**src/rtl/hazard_ctrl.sv**
```systemverilog
// Pipeline hazard controller: load-use stalls, EX branch redirects, multi-cycle
// EX holds with a watchdog, plus saturating stall/flush performance counters.
module hazard_ctrl #(
  parameter int unsigned MDIV_TIMEOUT = 64
) (
  input  logic        clk,
  input  logic        rst_n,
  input  logic [4:0]  rs1_ID,
  input  logic [4:0]  rs2_ID,
  input  logic        use_rs1_ID,
  input  logic        use_rs2_ID,
  input  logic [4:0]  rd_EX,
  input  logic        MemRead_EX,
  input  logic        branch_taken_EX,
  input  logic [31:0] branch_target_EX,
  input  logic        mdiv_start_EX,
  input  logic        mdiv_done,
  output logic        PCWrite,
  output logic        Write_IFID,
  output logic        flush_IF,
  output logic        flush_IDEX,
  output logic        stall_EX,
  output logic        PCSrc_IF,
  output logic [31:0] PCTarget_IF,
  output logic        mdiv_timeout,
  output logic [31:0] stall_cycles,
  output logic [31:0] flush_count
);

  localparam int unsigned CNT_W = $clog2(MDIV_TIMEOUT) + 1;
  localparam logic [CNT_W-1:0] CNT_LAST = CNT_W'(MDIV_TIMEOUT - 1);

  typedef enum logic {IDLE, MWAIT} state_t;

  state_t           state_q, state_d;
  logic [CNT_W-1:0] cnt_q, cnt_d;
  logic             timeout_d;
  logic             lu;
  logic             mdiv_busy;

  assign lu = MemRead_EX && (rd_EX != 5'd0) &&
              ((use_rs1_ID && (rs1_ID == rd_EX)) || (use_rs2_ID && (rs2_ID == rd_EX)));

  // The front end is held from the cycle a multi-cycle op enters EX until done.
  assign mdiv_busy = ((state_q == MWAIT) && !mdiv_done) ||
                     ((state_q == IDLE) && mdiv_start_EX && !mdiv_done);

  always_ff @(posedge clk or negedge rst_n) begin
    if (!rst_n) begin
      state_q      <= IDLE;
      cnt_q        <= '0;
      mdiv_timeout <= 1'b0;
    end else begin
      state_q      <= state_d;
      cnt_q        <= cnt_d;
      mdiv_timeout <= timeout_d;
    end
  end

  // Next-state and combinational control outputs
  always_comb begin
    state_d     = state_q;
    cnt_d       = cnt_q;
    timeout_d   = mdiv_timeout;
    PCWrite     = 1'b1;
    Write_IFID  = 1'b1;
    flush_IF    = 1'b0;
    flush_IDEX  = 1'b0;
    stall_EX    = 1'b0;
    PCSrc_IF    = 1'b0;
    PCTarget_IF = '0;

    case (state_q)
      IDLE: begin
        if (mdiv_start_EX && !mdiv_done) begin
          state_d = MWAIT;
          cnt_d   = '0;
        end
      end
      MWAIT: begin
        if (mdiv_done) begin
          state_d = IDLE;
        end else if (cnt_q == CNT_LAST) begin
          state_d   = IDLE;
          timeout_d = 1'b1;
        end else begin
          cnt_d = cnt_q + CNT_W'(1);
        end
      end
      default: state_d = IDLE;
    endcase

    // Reset forces the free-running defaults regardless of inputs.
    if (rst_n) begin
      if (mdiv_busy) begin
        PCWrite    = 1'b0;
        Write_IFID = 1'b0;
        stall_EX   = 1'b1;
      end else if (branch_taken_EX && (state_q == IDLE)) begin
        PCSrc_IF    = 1'b1;
        PCTarget_IF = branch_target_EX;
        flush_IF    = 1'b1;
        flush_IDEX  = 1'b1;
      end else if (lu) begin
        PCWrite    = 1'b0;
        Write_IFID = 1'b0;
        flush_IDEX = 1'b1;
      end
    end
  end

  // Saturating performance counters
  always_ff @(posedge clk or negedge rst_n) begin
    if (!rst_n) begin
      stall_cycles <= '0;
      flush_count  <= '0;
    end else begin
      if (!PCWrite && (stall_cycles != 32'hFFFF_FFFF)) stall_cycles <= stall_cycles + 32'd1;
      if (flush_IF && (flush_count != 32'hFFFF_FFFF)) flush_count <= flush_count + 32'd1;
    end
  end

endmodule

```
**config.mk**
```make
export PLATFORM = asap7
export DESIGN_NAME = hazard_ctrl
export DESIGN_NICKNAME = d
export VERILOG_FILES = /design/src/rtl/hazard_ctrl.sv
export SDC_FILE = /design/constraint.sdc
export NUM_CORES = 1
export LEC_CHECK = 0
export ABC_CLOCK_PERIOD_IN_PS = 537
export BUFFER_PORTS_ARGS = -buffer_cell BUFx4_ASAP7_75t_R
export CAP_MARGIN = 10
export CORE_MARGIN = 2
export CORE_UTILIZATION = 36
export CORNER = TC
export DETAILED_ROUTE_END_ITERATION = 7
export GPL_TIMING_DRIVEN = 0
export PLACE_DENSITY = 0.62
export RECOVER_POWER = 25
export SLEW_MARGIN = 20
export SYNTH_ARGS = -nofsm -noshare
export SYNTH_HDL_FRONTEND = slang
export SYNTH_SLANG_ARGS = --single-unit
export TNS_END_PERCENT = 5
```
**constraint.sdc**
```tcl
# times in ps, capacitances in fF
create_clock -name clk -period 537 [get_ports clk]
set_input_delay 26.85 -clock clk [delete_from_list [all_inputs] [get_ports clk]]
set_output_delay 26.85 -clock clk [all_outputs]
set_load 10 [all_outputs]
```
**asap7_excerpts/config.mk**
```make
# Excerpt of asap7/config.mk
# The design's config.mk overrides what is set with ?=.
export DONT_USE_CELLS          = *x1p*_ASAP7* *xp*_ASAP7*
export DONT_USE_CELLS          += SDF* ICG*
export PLACE_DENSITY ?= 0.60
export MIN_ROUTING_LAYER       ?= M2
export MIN_CLK_ROUTING_LAYER   ?= M4
export MAX_ROUTING_LAYER       ?= M7
```
**asap7_excerpts/tech.lef**
```lef
# Excerpt of asap7/lef/asap7_tech_1x_201209.lef
LAYER M2
  TYPE ROUTING ;
  DIRECTION HORIZONTAL ;
  WIDTH 0.018 ;
  PITCH 0.045 0.036 ;
END M2
LAYER M3
  TYPE ROUTING ;
  DIRECTION VERTICAL ;
  PITCH 0.036 ;
  WIDTH 0.018 ;
END M3
LAYER M4
  TYPE ROUTING ;
  DIRECTION HORIZONTAL ;
  PITCH 0.048 ;
  WIDTH 0.024 ;
END M4
LAYER M5
  TYPE ROUTING ;
  DIRECTION VERTICAL ;
  PITCH 0.048 ;
  WIDTH 0.024 ;
END M5
LAYER M6
  TYPE ROUTING ;
  DIRECTION HORIZONTAL ;
  PITCH 0.064 ;
  WIDTH 0.032 ;
END M6
LAYER M7
  TYPE ROUTING ;
  DIRECTION VERTICAL ;
  PITCH 0.064 ;
  WIDTH 0.032 ;
  TYPE ROUTING ;
  DIRECTION VERTICAL ;
END M7
# Excerpt of asap7/lef/asap7sc7p5t_28_R_1x_220121a.lef
SITE asap7sc7p5t
  CLASS CORE ;
  SIZE 0.054 BY 0.270 ;
END asap7sc7p5t
```
**asap7_excerpts/setRC.tcl**
```tcl
# Excerpt of asap7/setRC.tcl
# Resistance in kohm and capacitance in fF, per um of wire. Final timing uses extracted values instead.
set_layer_rc -layer M2 -resistance 4.62311E-02 -capacitance 1.84542E-01
set_layer_rc -layer M3 -resistance 3.63251E-02 -capacitance 1.53955E-01
set_layer_rc -layer M4 -resistance 2.03083E-02 -capacitance 1.89434E-01
set_layer_rc -layer M5 -resistance 1.93005E-02 -capacitance 1.71593E-01
set_layer_rc -layer M6 -resistance 1.18619E-02 -capacitance 1.76146E-01
set_layer_rc -layer M7 -resistance 1.25311E-02 -capacitance 1.47030E-01
set_wire_rc -signal -resistance 3.23151E-02 -capacitance 1.73323E-01
set_wire_rc -clock -resistance 5.13971E-02 -capacitance 1.44549E-01
```
**asap7_excerpts/cells.lib**
```liberty
/* An excerpt, not the whole library; the values are those that the flow read. It holds, for a
   selection of cell families, the type with the most instances after synthesis (run 1). It also
   covers part of the worst setup path after synthesis (run 1). Some of that path's arcs have their
   delay table, in full. Units and nominal conditions, the same in each file, are given once.
   Everything else is left out. */
/* asap7/lib/NLDM/asap7sc7p5t_INVBUF_RVT_TT_nldm_220122.lib.gz */
library (asap7sc7p5t_INVBUF_RVT_TT_nldm_211120) {
  delay_model : table_lookup;
  capacitive_load_unit (1,ff);
  leakage_power_unit : "1pW";
  time_unit : "1ps";
  voltage_unit : "1V";
  nom_temperature : 25;
  nom_voltage : 0.7;
  operating_conditions (PVT_0P7V_25C) {
    process : 1;
    temperature : 25;
    voltage : 0.7;
  }
  lu_table_template (delay_template_7x7_x1) {
    variable_1 : input_net_transition;
    variable_2 : total_output_net_capacitance;
  }
  cell (BUFx3_ASAP7_75t_R) {
    area : 0.08748;
    pin (Y) {
      direction : output;
      function : "A";
      timing () {
        related_pin : "A";
        timing_sense : positive_unate;
        timing_type : combinational;
        cell_fall (delay_template_7x7_x1) {
          index_1 ("5, 10, 20, 40, 80, 160, 320");
          index_2 ("1.44, 2.88, 5.76, 11.52, 23.04, 46.08, 92.16");
          values ( \
            "16.6395, 18.8667, 22.6254, 29.2754, 41.9648, 67.0208, 116.975", \
            "18.3329, 20.5664, 24.3236, 30.9962, 43.6936, 68.7655, 118.733", \
            "22.0225, 24.2364, 27.9728, 34.4761, 47.1618, 72.2073, 122.171", \
            "28.2286, 30.5576, 34.4179, 41.1153, 53.6814, 78.6843, 128.637", \
            "36.802, 39.3076, 43.3931, 50.3196, 63.009, 88.0221, 137.98", \
            "48.5232, 51.374, 55.7983, 62.9923, 75.8811, 100.929, 150.946", \
            "64.3952, 67.6884, 72.6856, 80.5673, 93.6845, 118.575, 168.232" \
          );
        }
      }
    }
    pin (A) {
      direction : input;
      capacitance : 0.62959;
    }
  }
  cell (INVx1_ASAP7_75t_R) {
    area : 0.04374;
    leakage_power () {
      value : 51.1588;
    }
    pin (Y) {
      direction : output;
      function : "!A";
    }
    pin (A) {
      direction : input;
      capacitance : 0.619928;
    }
  }
}
/* asap7/lib/NLDM/asap7sc7p5t_SEQ_RVT_TT_nldm_220123.lib */
library (asap7sc7p5t_SEQ_RVT_TT_nldm_220123) {
  lu_table_template (delay_template_7x7) {
    variable_1 : input_net_transition;
    variable_2 : total_output_net_capacitance;
  }
  cell (DFFASRHQNx1_ASAP7_75t_R) {
    area : 0.37908;
    leakage_power () {
      value : 288.555;
    }
    pin (QN) {
      direction : output;
      function : "IQN";
      timing () {
        related_pin : "CLK";
        timing_sense : non_unate;
        timing_type : rising_edge;
        cell_fall (delay_template_7x7) {
          index_1 ("5, 10, 20, 40, 80, 160, 320");
          index_2 ("0.72, 1.44, 2.88, 5.76, 11.52, 23.04, 46.08");
          values ( \
            "52.3163, 58.133, 67.2161, 80.6453, 102.26, 141.037, 216.121", \
            "54.0278, 59.8579, 68.9454, 82.3745, 103.994, 142.767, 217.848", \
            "57.3852, 63.2169, 72.3062, 85.7377, 107.359, 146.133, 221.215", \
            "63.0432, 68.8819, 77.9739, 91.4094, 113.046, 151.79, 226.828", \
            "71.2421, 77.1001, 86.1947, 99.6339, 121.274, 160.028, 235.072", \
            "82.509, 88.3227, 97.4044, 110.844, 132.466, 171.227, 246.26", \
            "97.6352, 103.419, 112.47, 125.896, 147.549, 186.348, 261.403" \
          );
        }
      }
    }
    pin (CLK) {
      direction : input;
      capacitance : 0.462899;
    }
    pin (D) {
      direction : input;
      capacitance : 0.561679;
    }
    pin (RESETN) {
      direction : input;
      capacitance : 0.73979;
    }
    pin (SETN) {
      direction : input;
      capacitance : 1.07945;
    }
    ff (IQN,IQNN) {
      clear : "!SETN";
      clocked_on : "CLK";
      next_state : "!D";
      preset : "!RESETN";
    }
  }
}
/* asap7/lib/NLDM/asap7sc7p5t_SIMPLE_RVT_TT_nldm_211120.lib.gz */
library (asap7sc7p5t_SIMPLE_RVT_TT_nldm_211120) {
  lu_table_template (delay_template_7x7_x1) {
    variable_1 : input_net_transition;
    variable_2 : total_output_net_capacitance;
  }
  cell (OR3x1_ASAP7_75t_R) {
    area : 0.08748;
    leakage_power () {
      value : 98.7865;
    }
    pin (Y) {
      direction : output;
      function : "(A) + (B) + (C)";
      timing () {
        related_pin : "C";
        timing_sense : positive_unate;
        timing_type : combinational;
        cell_fall (delay_template_7x7_x1) {
          index_1 ("5, 10, 20, 40, 80, 160, 320");
          index_2 ("0.72, 1.44, 2.88, 5.76, 11.52, 23.04, 46.08");
          values ( \
            "27.9606, 31.5357, 37.4773, 47.77, 66.8839, 104.335, 178.991", \
            "29.074, 32.6708, 38.621, 48.8835, 68.0187, 105.477, 180.134", \
            "31.1625, 34.7543, 40.6799, 50.9759, 70.111, 107.56, 182.219", \
            "34.8504, 38.4776, 44.4442, 54.7112, 73.8859, 111.315, 185.969", \
            "40.131, 43.9123, 50.0861, 60.5315, 79.814, 117.305, 191.944", \
            "47.9471, 51.9898, 58.5046, 69.3361, 88.8213, 126.511, 201.259", \
            "60.1479, 64.6324, 71.6151, 82.9485, 102.859, 140.383, 215.225" \
          );
        }
      }
    }
    pin (A) {
      direction : input;
      capacitance : 0.591509;
    }
    pin (B) {
      direction : input;
      capacitance : 0.553062;
    }
    pin (C) {
      direction : input;
      capacitance : 0.553348;
    }
  }
  cell (XNOR2x2_ASAP7_75t_R) {
    area : 0.16038;
    leakage_power () {
      value : 236.537;
    }
    pin (Y) {
      direction : output;
      function : "(A * B) + (!A * !B)";
    }
    pin (A) {
      direction : input;
      capacitance : 0.972655;
    }
    pin (B) {
      direction : input;
      capacitance : 0.940348;
    }
  }
}
```
### After elaboration in Yosys (flattened, before gate mapping)

Cells that the tools add are included.

* flip-flop bits (word level): 73
* input bits: 55
* word-level logic and storage cells: 60

* add/sub/neg operators: 3
* equal/unequal tests: 8
* multiplexer cells: 24
* bitwise operators: 2
* reductions and logical operators: 18

Operator list (number)
* 32-bit 2-to-1 mux: 3
* 32-bit by 1-bit adder with 32-bit output (second input constant): 2
* 32-bit inequality test (second input constant): 2
* 7-bit 2-to-1 mux: 3
* 1-bit 2-to-1 mux: 16
* 7-bit case mux with 2 select lines: 1
* 1-bit logical AND: 11
* 5-bit equality test: 2
* 7-bit by 1-bit adder with 7-bit output (second input constant): 1
* 7-bit by 6-bit equality test with 1-bit output (second input constant): 1
* 3-bit AND reduction: 2
* 5-bit nonzero test: 1
* 2-bit inequality test (second input constant): 2
* 1-bit zero test: 2
* 1-bit logical OR: 2
* 2-bit by 1-bit inequality test with 1-bit output (second input constant): 1
* 1-bit inverter: 2
* 1-bit case mux with 2 select lines: 1

### Logic depth before layout (Yosys ltp)

Gate-level depths: netlist (run 1).

* depth after elaboration: 10
* depth in mapped cells: 10
* gate-level depth less buffers: 7

### Least setup slack after synthesis (run 1)

Ideal clock, no wire load.

* path type: register to register
* from: register stall_cycles[1]
* to: register stall_cycles[27]
* setup time: 25.0 ps
* data arrival time: 375.9 ps
* data required time: 512.0 ps
* setup slack: 136.1 ps
* cell stages (with the launch flop): 10
* cell sequence: DFFASRHQNx1 OR4x1 OR5x1 BUFx3 OR2x2 BUFx6f OR4x1 OR4x1 OR3x1 AOI21x1

* cells in the longest elaborated chain, start to end: 2
* elaborated cells between the ends (all ways): 3

Ends and longest elaborated chain
* start: declaration: line 26 `output logic [31:0] stall_cycles,`
* start signal: assignment: line 118 `if (!PCWrite && (stall_cycles != 32'hFFFF_FFFF)) stall_cycles <= stall_cycles + 32'd1;`
* branches (longest 2 deep; another with 32-bit by 1-bit adder with 32-bit output)

Several ways; the timed one is not identified.
A chain may end at the register's enable or synchronous reset.

### Worst setup path in the final report (run 1)

* from: input rst_n
* to: register flush_count[29]

* cells in the longest elaborated chain, start to end: 2

Ends and longest elaborated chain
* start: declaration: line 7 `input logic rst_n,`
* 1-bit 2-to-1 mux: line 94 `if (rst_n) begin`
* 1-bit logical AND: line 119 `if (flush_IF && (flush_count != 32'hFFFF_FFFF)) flush_count <= flush_count + 32'd1;`
* end signal: assignment: line 119
* end: declaration: line 27 `output logic [31:0] flush_count`

No other way between the ends.

### Cells and area after synthesis (run 1), for the excerpt's cell types

Cells by type
* INVx1: number 81, total area 3.543 µm²
* DFFASRHQNx1: number 73, total area 27.673 µm²
* XNOR2x2: number 50, total area 8.019 µm²
* OR3x1: number 39, total area 3.412 µm²
* BUFx3: number 1, total area 0.087 µm²
* types not in the excerpt (23): number 187, total area 18.356 µm²
* total: number 431, total area 61.090 µm²

### Slew, load and delay along the worst setup path after synthesis (run 1)

Ideal clock, no wire load.

* path type: register to register
* clock arrival at the launching flip-flop: 0.0 ps

Arc by arc
* DFFASRHQNx1: timing arc CLK -> QN, edges rise -> fall, slew at the input 0.0 ps, load capacitance 3.53 fF, arc delay 68.5 ps, output arrival 68.5 ps
* OR4x1: timing arc B -> Y, edges fall -> fall, slew at the input 42.3 ps, load capacitance 2.67 fF, arc delay 52.3 ps, output arrival 120.8 ps
* OR5x1: timing arc D -> Y, edges fall -> fall, slew at the input 27.6 ps, load capacitance 0.63 fF, arc delay 48.6 ps, output arrival 169.5 ps
* BUFx3: timing arc A -> Y, edges fall -> fall, slew at the input 15.6 ps, load capacitance 4.38 fF, arc delay 24.6 ps, output arrival 194.0 ps
* OR2x2: timing arc B -> Y, edges fall -> fall, slew at the input 14.6 ps, load capacitance 1.20 fF, arc delay 25.0 ps, output arrival 219.0 ps
* BUFx6f: timing arc A -> Y, edges fall -> fall, slew at the input 10.4 ps, load capacitance 5.94 fF, arc delay 20.2 ps, output arrival 239.2 ps
* OR4x1: timing arc D -> Y, edges fall -> fall, slew at the input 11.4 ps, load capacitance 3.14 fF, arc delay 49.6 ps, output arrival 288.9 ps
* OR4x1: timing arc D -> Y, edges fall -> fall, slew at the input 30.6 ps, load capacitance 1.07 fF, arc delay 43.4 ps, output arrival 332.2 ps
* OR3x1: timing arc C -> Y, edges fall -> fall, slew at the input 17.1 ps, load capacitance 0.96 fF, arc delay 31.8 ps, output arrival 364.0 ps
* AOI21x1: timing arc A2 -> Y, edges fall -> rise, slew at the input 14.1 ps, load capacitance 0.56 fF, arc delay 12.0 ps, output arrival 375.9 ps

* data arrival time: 375.9 ps
* data required time: 512.0 ps
* setup slack: 136.1 ps

==> results of run 1 <==
## worst max-delay path: cells and delay by family
| kind | cells | cell delay (ps) |
|---|---|---|
| buffers and inverters | 3 | 186 |
| AO/OA/AOI/OAI | 1 | 29 |
| AND/OR/NAND/NOR | 5 | 210 |
| XOR/XNOR | 1 | 30 |
## through the flow
step	cells	setup WS [ps]	hold WS [ps]	area [um2]
after detailed placement	754	96.31	57.43	83.00
final	771	82.41	5.340	84.80
after global placement	754	98.67	55.99	83.00
after CTS	771	112.9	3.097	84.83
after global routing	771	55.40	1.315	84.80
after floorplan	503	136.1	5.687	64.24
## power by group through the flow
| stage | registers (mW) | clock network [mW] | logic (mW) |
|---|---|---|---|
| 6_report | 0.163 | 0.111 | 0.196 |
| 5_1_grt | 0.165 | 0.118 | 0.204 |
| 4_1_cts | 0.163 | 0.113 | 0.198 |
| 3_5_place_dp | 0.167 | 0 | 0.198 |
| 3_3_place_gp | 0.167 | 0 | 0.196 |
| 2_1_floorplan | 0.165 | 0 | 0.141 |
## synth_stat cells (all sizes together)
| cell | instances |
|---|---|
| NOR2 | 16 |
| AND4 | 2 |
| DFFASRHQN | 73 |
| OR3 | 39 |
| TIEHI | 1 |
| INV | 81 |
| OA211 | 2 |
| AND2 | 10 |
| XNOR2 | 51 |
| AND3 | 37 |
| OAI22 | 2 |
| OR5 | 12 |
| AOI22 | 1 |
| AO21 | 5 |
| OAI21 | 13 |
| OA21 | 12 |
| AOI21 | 6 |
| NOR3 | 3 |
| OR4 | 26 |
| BUF | 18 |
| OR2 | 9 |
| NAND2 | 9 |
| AND5 | 1 |
| NAND3 | 1 |
| OA222 | 1 |
## logic make-up after synthesis
logic type / Yosys count / share of synthesized area
buffers and inverters: 99 / 0.08091
and+or+nand+nor: 165 / 0.2539
other: 1 / 0.0007160
AOI/OAI and AO/OA: 42 / 0.07733
xor gates and xnor gates: 51 / 0.1341
DFF: 73 / 0.4530
## sequential cells by signal, indices dropped and copies added, names as in the netlist
register / count
flush_count: 32
mdiv_timeout: 1
state_q: 1
stall_cycles: 32
cnt_q: 7
## cells in the final DEF (no fill, tap or decap), types with 10 or more instances in the layout
cell | synthesis | final
AND2x2 | 10 | 10
AND3x1 | 37 | 37
TIEHIx1 | 1 | 73
OR5x1 | 12 | 12
OA21x2 | 12 | 12
NOR2x1 | 16 | 16
BUFx4 | 0 | 165
XNOR2x2 | 50 | 50
DFFASRHQNx1 | 73 | 73
OR3x1 | 39 | 39
OAI21x1 | 13 | 13
INVx1 | 81 | 81
BUFx2 | 16 | 18
OR4x1 | 26 | 26
## layout make-up
type | instances | area, um2 | share of cell area
Buffer | 18 | 1.400 | 0.01651
Clock buffer | 11 | 1.298 | 0.01530
Clock inverter | 5 | 0.4520 | 0.005330
Inverter | 81 | 3.543 | 0.04178
Multi-Input combinational cell | 258 | 28.43 | 0.3353
Sequential cell | 73 | 27.67 | 0.3263
Tap cell | 94 | 2.741 | 0.03232
Tie cell | 73 | 3.193 | 0.03765
Timing Repair Buffer | 158 | 16.07 | 0.1895
## how the worst max path moves through the flow
stage                          from          endpoint  slack, ps  depth (start not counted)
global placement              rst_n   flush_count[22]         99                          9
detailed placement            rst_n   flush_count[22]         96                          9
CTS                 stall_cycles[1]  stall_cycles[27]        113                          9
finish                        rst_n   flush_count[29]         82                         10
floorplan           stall_cycles[1]  stall_cycles[27]        136                          9
global route                  rst_n   flush_count[29]         55                         10
## per-layer routing
layer / global-route usage / up-vias / routed length (um)
M6: 0 / 0 / 0
M2: 0.1375 / 2576 / 582
M5: 0.02608 / 0 / 85
M4: 0.03239 / 72 / 218
M1: - / 1828 / -
M7: 0 / - / 0
M3: 0.1230 / 273 / 693
==> summary.md, run 1 <==
| Metric | Value |
|---|---|
| Vias per cell | `6.160` |
| P_leak | `76.66 nW` |
| CP most frequent cell | `BUFx2` |
| Latest clock arrival within the worst-skew pair | `64 ps` |
| Pre-Repair DR Iteration Count | `4` |
| Clock root buffer | `BUFx4` |
| Leading area contributor after synthesis | `DFFASRHQNx1` |
| Number of global-route vias before repair | `4534` |
| Clk slew on worst S/H paths | `25 ps` |
| Final Hold Vio Count | `0` |
| Total power | `0.4702 mW` |
| Peak VDD IR | `1.696 mV` |
| Setup violators final | `0` |
| Num CTS Buffers | `9` |
| Chip Width | `17.03 um` |
| # IOs | `158` |
| DIE AREA | `289.9 um2` |
| Area contributors post-synth | `DFFASRHQNx1 45%, XNOR2x2 13%, INVx1 5.8%` |
| Post-DP HPWL | `1292 um` |
| R2r setup slk | `113 ps` |
| Die H | `17.03 um` |
| Fmax | `2.200 GHz` |
| Post_cts resized | `0` |
| Crit-path slowest cell | `BUFx2` |
| Total Routed Length | `1578 um` |
| Crit Path Max Fanout | `76` |
| Slew headroom | `-0.1041` |
| R2R cell count | `9` |
| Fin. max-slew vios | `77` |
| Worst clock skew | `3.954 ps` |
| Max Cap Violations | `0` |
| Synth cell types | `28` |
| Outcome | `finished with violations` |
| CORE AREA | `164.5 um2` |
| Worst Setup Start Kind | `input port` |
| WL/cell | `2.047 um` |
| Slowest Stage Delay on Critical Path | `137 ps` |
| Total track usage | `0.06488` |
| Sequential share of the synthesized area | `0.4530` |
| CTS tree | `done` |
| Hold-fix buffers, CTS | `1` |
| Tcrit/Tclk final | `0.8465` |
| PwrDens | `5545 nW/um2` |
| Worst hold path depth | `3` |
| Worst r2r dst | `stall_cycles[27]` |
| Worst-Margin Slew | `353.3 ps` |
| Filler Cell Count | `902` |
| RSZ-0062 raised after global routing | `no` |
| Min-Delay Startpoint | `mdiv_done` |
| Worst EP arrival | `499 ps` |
| Final ANT Viol Nets | `0` |
| ANT cells | `0` |
| Seq pwr share | `0.347` |
| CTS sink count | `73` |
| Switch share | `0.4347` |
| Largest net degree at the start of global routing | `77` |
| Global-route wire length before repair | `2393 um` |
| Nets | `727` |
| Port Buffers | `157` |
| Combinational Power Share | `0.417` |
| Final min period | `454.6 ps` |
| R2R Path Start | `stall_cycles[1]` |
| Failing checks | `slew limit` |
| Drc violations | `0` |
| Cell internal pwr | `0.2657 mW` |
| Worst Setup End Kind | `flip-flop` |
| Clk buf depth | `2` |
| Synth Cell Area | `61.09 um2` |
| Routability congestion estimate | `0.5216` |
| Crit Path Class | `input port to flip-flop` |
| YS warnings | `1` |
| Layout area overhead | `38.81%` |
| Critical path cell sequence | `BUFx2, BUFx2, AND3x1, OAI21x1, NOR3x1, NAND3x1, OR3x1, BUFx2, OR4x1, XNOR2x2` |
| Fin util | `0.5156` |
| CP required | `582 ps` |
| Top cell type's share of synthesized area | `0.4530` |
| #FFs+latches synth | `73` |
| Hold endpoint | `mdiv_timeout` |
| Gr ovfl total | `0` |
| Starting Density | `0.3715` |
| Switch Pwr | `0.2044 mW` |
| Post-CTS Setup Bufs | `0` |
| Clk network pwr share | `0.235` |
| Initial DRC count | `111` |
| Mean Syn Cell Area | `0.1417 um2` |
| Setup_tns | `0 ps` |
| Share of post-route cells with drive strength above 1 | `0.4077` |
| Htree depth | `3` |
| Synthesized instance count | `431` |
| Site row count | `47` |
| Class of the worst hold path | `input port to flip-flop` |
| Via count | `4749` |
Power figures use the tool's default switching activity.
==> run 2: changes to the inputs <==
--- a/config.mk
+++ b/config.mk
@@ -5,7 +5,7 @@
 export SDC_FILE = /design/constraint.sdc
 export NUM_CORES = 1
 export LEC_CHECK = 0
-export ABC_CLOCK_PERIOD_IN_PS = 537
+export ABC_CLOCK_PERIOD_IN_PS = 470
 export BUFFER_PORTS_ARGS = -buffer_cell BUFx4_ASAP7_75t_R
 export CAP_MARGIN = 10
 export CORE_MARGIN = 2
==> constraint.sdc (replaced) <==
# times in ps, capacitances in fF
create_clock -name clk -period 470 [get_ports clk]
set_input_delay 23.5 -clock clk [delete_from_list [all_inputs] [get_ports clk]]
set_output_delay 23.5 -clock clk [all_outputs]
set_load 10 [all_outputs]
==> summary.md, run 2 (same netlist as run 1, synthesis figures left out) <==
| Metric | Value |
|---|---|
| Outcome | `completed` |
| Biggest regs | `flush_count: 32 flops, stall_cycles: 32 flops, cnt_q: 7 flops` |
| Worst r2r dst | `stall_cycles[27]` |
| Peak VDD IR | `1.937 mV` |
| Site row count | `47` |
| Worst Setup End Kind | `flip-flop` |
| Post-route cell area | `84.90 um2` |
| Most frequent cells in the layout | `166 x BUFx4, 81 x INVx1, 73 x DFFASRHQNx1, 73 x TIEHIx1, 50 x XNOR2x2` |
| Placed Area | `83.00 um2` |
| Pre-Repair DR Iteration Count | `4` |
| # IOs | `158` |
| Worst clock skew | `3.966 ps` |
| Chip Width | `17.03 um` |
| Post-DP HPWL | `1292 um` |
| Global-route wire length before repair | `2397 um` |
| Crit Path Class | `flip-flop to flip-flop` |
| Latest clock arrival within the worst-skew pair | `64 ps` |
| Fin. max-slew vios | `0` |
| WL/cell | `2.045 um` |
| PwrDens | `6329 nW/um2` |
| Total power | `0.5374 mW` |
| Port Buffers | `157` |
| Nets | `728` |
| CORE AREA | `164.5 um2` |
| Setup violators final | `0` |
| ANT cells | `0` |
| Layout area overhead | `38.97%` |
| Worst EP arrival | `470 ps` |
| Total Routed Length | `1579 um` |
| Starting Density | `0.3715` |
| Crit Path Max Fanout | `10` |
| R2R Path Start | `stall_cycles[1]` |
| CP required | `516 ps` |
| Clk buf depth | `2` |
| Fmax | `2.360 GHz` |
| Fin util | `0.5162` |
| Final Hold Vio Count | `0` |
| Crit path from | `stall_cycles[1]` |
| Num CTS Buffers | `9` |
| Clock root buffer | `BUFx4` |
| Total track usage | `0.06495` |
| M4 wire length | `219 um` |
| Most common cell after layout, fill and taps aside | `BUFx4` |
| Initial DRC count | `113` |
| Hold WS | `0.7547 ps` |
| Clk slew on worst S/H paths | `26 ps` |
| CTS tree | `done` |
| R2R cell count | `9` |
| Share of post-route cells with drive strength above 1 | `0.4086` |
| Setup_tns | `0 ps` |
| Die H | `17.03 um` |
| Vias per cell | `6.166` |
| DIE AREA | `289.9 um2` |
| Htree depth | `3` |
| Final min period | `423.8 ps` |
| M3 wire length | `692 um` |
| Final ANT Viol Nets | `0` |
| Routed M2 length | `581 um` |
| Largest net degree at the start of global routing | `77` |
| Class of the worst hold path | `input port to async pin` |
| Max Cap Violations | `0` |
| Via count | `4760` |
| Routability congestion estimate | `0.5216` |
| Filler Cell Count | `901` |
| P_leak | `76.78 nW` |
| Tcrit/Tclk final | `0.9016` |
| RSZ-0062 raised after global routing | `no` |
| Drc violations | `0` |
| Worst Setup Start Kind | `flip-flop` |
| Gr ovfl total | `0` |
| Worst-Margin Slew | `206.4 ps` |
| CTS sink count | `73` |
| Slew headroom | `0.3549` |
| R2r setup slk | `46 ps` |
| Number of global-route vias before repair | `4539` |
## run 2: critical path, stage by stage (launching register included)
cell	delay, ps
DFFASRHQNx1	79
OR4x1	55
OR5x1	50
BUFx3	26
OR2x2	27
BUFx6f	21
OR4x1	54
OR4x1	46
OR3x1	33
AOI21x1	12
## run 2: how the worst max path moves through the flow
stage	endpoint	slack [ps]	cells past startpoint
detailed placement	flush_count[22]	33	9
floorplan	stall_cycles[27]	69	9
CTS	stall_cycles[27]	46	9
finish	stall_cycles[27]	46	9
global placement	flush_count[22]	35	9
global route	stall_cycles[27]	36	9
## run 2: power by group
part           leakage (nW)  total [mW]  internal [mW]  switching [mW]
combinational          62.7       0.224         0.0851           0.139
sequential             11.9       0.186          0.163          0.0237
clock                  2.16       0.126         0.0558          0.0706
## run 2: timing repair
action                                 CTS  global route
hold buffers                             2             0
setup buffers                            0             0
resized for setup                        0             0
setup endpoints to repair                0             0
endpoints found under the hold margin   38             0
## run 2: final cells by class
class,instances,area [um2],area share
flip-flops and latches,73,27.67,0.3259
clock inverters,5,0.4520,0.005324
tie cells,73,3.193,0.03761
clock buffers,11,1.298,0.01528
plain buffers,18,1.400,0.01649
repair buffers,159,16.17,0.1905
inverters,81,3.543,0.04173
well taps,94,2.741,0.03229
multi-input cells,258,28.43,0.3349
## run 2: metal layers
layer  global-route usage  vias up  share of wire
M7                      0        -              0
M6                      0        0              0
M5                0.02608        0          0.054
M4                0.03239       72           0.14
M3                 0.1232      281           0.44
M2                 0.1377     2577           0.37
M1                      -     1830              -
## run 2: through the flow
stage | setup WS (ps) | std cells
final | 46.24 | 772
after global routing | 35.62 | 772
after CTS | 45.90 | 772
after detailed placement | 32.66 | 754
after global placement | 35.02 | 754
after floorplan | 69.10 | 503
==> run 3: changes to the inputs <==
--- a/config.mk
+++ b/config.mk
@@ -9,11 +9,11 @@
 export BUFFER_PORTS_ARGS = -buffer_cell BUFx4_ASAP7_75t_R
 export CAP_MARGIN = 10
 export CORE_MARGIN = 2
-export CORE_UTILIZATION = 36
+export CORE_UTILIZATION = 40
 export CORNER = TC
 export DETAILED_ROUTE_END_ITERATION = 7
 export GPL_TIMING_DRIVEN = 0
-export PLACE_DENSITY = 0.62
+export PLACE_DENSITY = 0.67
 export RECOVER_POWER = 25
 export SLEW_MARGIN = 20
 export SYNTH_ARGS = -nofsm -noshare
==> summary.md, run 3 (same netlist as run 1, synthesis figures left out) <==
| Metric | Value |
|---|---|
| Htree depth | `3` |
| Clk buf depth | `2` |
| Clock root buffer | `BUFx4` |
| Tcrit/Tclk final | `0.9063` |
| Drc violations | `0` |
| ANT cells | `0` |
| Chip Width | `16.36 um` |
| DIE AREA | `267.6 um2` |
| Starting Density | `0.4102` |
| Final Hold Vio Count | `0` |
| Total track usage | `0.06744` |
| Most frequent cells in the layout | `166 x BUFx4, 81 x INVx1, 73 x DFFASRHQNx1, 73 x TIEHIx1, 50 x XNOR2x2` |
| Worst clock skew | `5.328 ps` |
| Pre-Repair DR Iteration Count | `3` |
| Slowest Stage Delay on Critical Path | `79 ps` |
| Hold WS | `11.63 ps` |
| # IOs | `158` |
| Final WS setup | `44.06 ps` |
| Latest clock arrival within the worst-skew pair | `63 ps` |
| Fin. max-slew vios | `0` |
| PwrDens | `6441 nW/um2` |
| Fmax | `2.348 GHz` |
| CP Capture Point | `stall_cycles[27]` |
| CTS tree | `done` |
| Outcome | `completed` |
| CTS sink count | `73` |
| RSZ-0062 raised after global routing | `no` |
| R2R cell count | `9` |
| Nets | `729` |
| Setup violators final | `0` |
| Max Cap Violations | `0` |
| Most common cell after layout, fill and taps aside | `BUFx4` |
| Setup_tns | `0 ps` |
| CORE AREA | `148.9 um2` |
| Crit Path Class | `flip-flop to flip-flop` |
| Critical path cell sequence | `OR4x1, OR5x1, BUFx3, OR2x2, BUFx6f, OR4x1, OR4x1, OR3x1, AOI21x1` |
| Number of global-route vias before repair | `4436` |
| Final ANT Viol Nets | `0` |
| Port Buffers | `157` |
| Layout area overhead | `39.26%` |
| Total Routed Length | `1530 um` |
| Worst Setup End Kind | `flip-flop` |
| Num CTS Buffers | `9` |
| Post-DP HPWL | `1250 um` |
| CP required | `513 ps` |
| Largest net degree at the start of global routing | `77` |
| WL/cell | `1.990 um` |
| Routability congestion estimate | `0.5766` |
| Initial DRC count | `97` |
| Final min period | `425.9 ps` |
| Clk slew on worst S/H paths | `25 ps` |
| Via count | `4763` |
| Dpl ws | `33.68 ps` |
| Die H | `16.36 um` |
| Crit Path Max Fanout | `10` |
| Slew headroom | `0.3484` |
| R2r setup slk | `44 ps` |
| Vias per cell | `6.194` |
| Worst Setup Start Kind | `flip-flop` |
| P_leak | `77.22 nW` |
| Crit-path slowest cell | `DFFASRHQNx1` |
| Worst EP arrival | `469 ps` |
| Crit path from | `stall_cycles[1]` |
| Worst r2r dst | `stall_cycles[27]` |
| R2R Path Start | `stall_cycles[1]` |
| Worst-Margin Slew | `208.5 ps` |
| Class of the worst hold path | `input port to async pin` |
| Site row count | `45` |
| Peak VDD IR | `1.730 mV` |
| Gr ovfl total | `0` |
| Post_cts resized | `0` |
| Biggest regs | `flush_count: 32 flops, stall_cycles: 32 flops, cnt_q: 7 flops` |
| Share of post-route cells with drive strength above 1 | `0.4094` |
| Global-route wire length before repair | `2326 um` |
| CP most frequent cell | `OR4x1` |
==> run 3: cell types whose count changed in the layout (fill, tap and decap cells not counted), sizes merged <==
| cell | previous run | this run |
|---|---|---|
| INV | 86 | 83 |
| BUF | 188 | 192 |
==> run 3: timing repair <==
item                                   in CTS  in global routing
endpoints found under the hold margin      20                  2
setup buffers                               0                  0
hold buffers                                1                  2
==> run 3: worst min path at each step <==
stage	start	endpoint	slack (ps)	cells past startpoint
after CTS	mdiv_done	mdiv_timeout	0.9	3
after detailed placement	mdiv_timeout	mdiv_timeout	56	1
after global routing	mdiv_done	mdiv_timeout	15	4
after floorplan	rst_n	cnt_q[0]	2	0
after global placement	mdiv_timeout	mdiv_timeout	56	1
final	rst_n	stall_cycles[30]	12	3
==> run 3: cell type report <==
| type | instances | area (um2) |
|---|---|---|
| Clock buffer | 14 | 1.779 |
| Fill cell | 819 | 63.86 |
| Inverter | 81 | 3.543 |
| Multi-Input combinational cell | 258 | 28.43 |
| Timing Repair Buffer | 160 | 16.24 |
| Buffer | 18 | 1.400 |
| Tie cell | 73 | 3.193 |
| Tap cell | 90 | 2.624 |
| Sequential cell | 73 | 27.67 |
| Clock inverter | 2 | 0.1895 |
==> run 3: per-layer routing <==
metal / GRT usage / wire [um] / up-vias
M5: 0.02465 / 76 / 0
M1: - / - / 1833
M3: 0.1241 / 659 / 279
M6: 0 / 0 / 0
M7: 0 / 0 / -
M4: 0.02814 / 182 / 62
M2: 0.1550 / 611 / 2589
==> run 3: worst max-delay path, delay by kind of cell, from the launching register on <==
| family | cells | cell delay (ps) |
|---|---|---|
| AO/OA/AOI/OAI | 1 | 12 |
| buffers and inverters | 2 | 47 |
| flip-flops | 1 | 79 |
| AND/OR/NAND/NOR | 6 | 265 |
==> run 3: stage by stage <==
stage	cells	area (um2)	total power, mW	util
3_5_place_dp	750	82.89	0.4161	0.5565
5_1_grt	769	85.07	0.5670	0.5712
3_3_place_gp	750	82.89	0.4142	0.5565
2_1_floorplan	503	64.24	0.3491	-
6_report	769	85.07	0.5480	0.5712
4_1_cts	767	84.93	0.5525	0.5702
==> run 3: where the power goes <==
part           switching, mW  internal (mW)
registers             0.0237          0.163
logic                  0.139         0.0852
clock network         0.0651         0.0724
total                  0.227          0.320
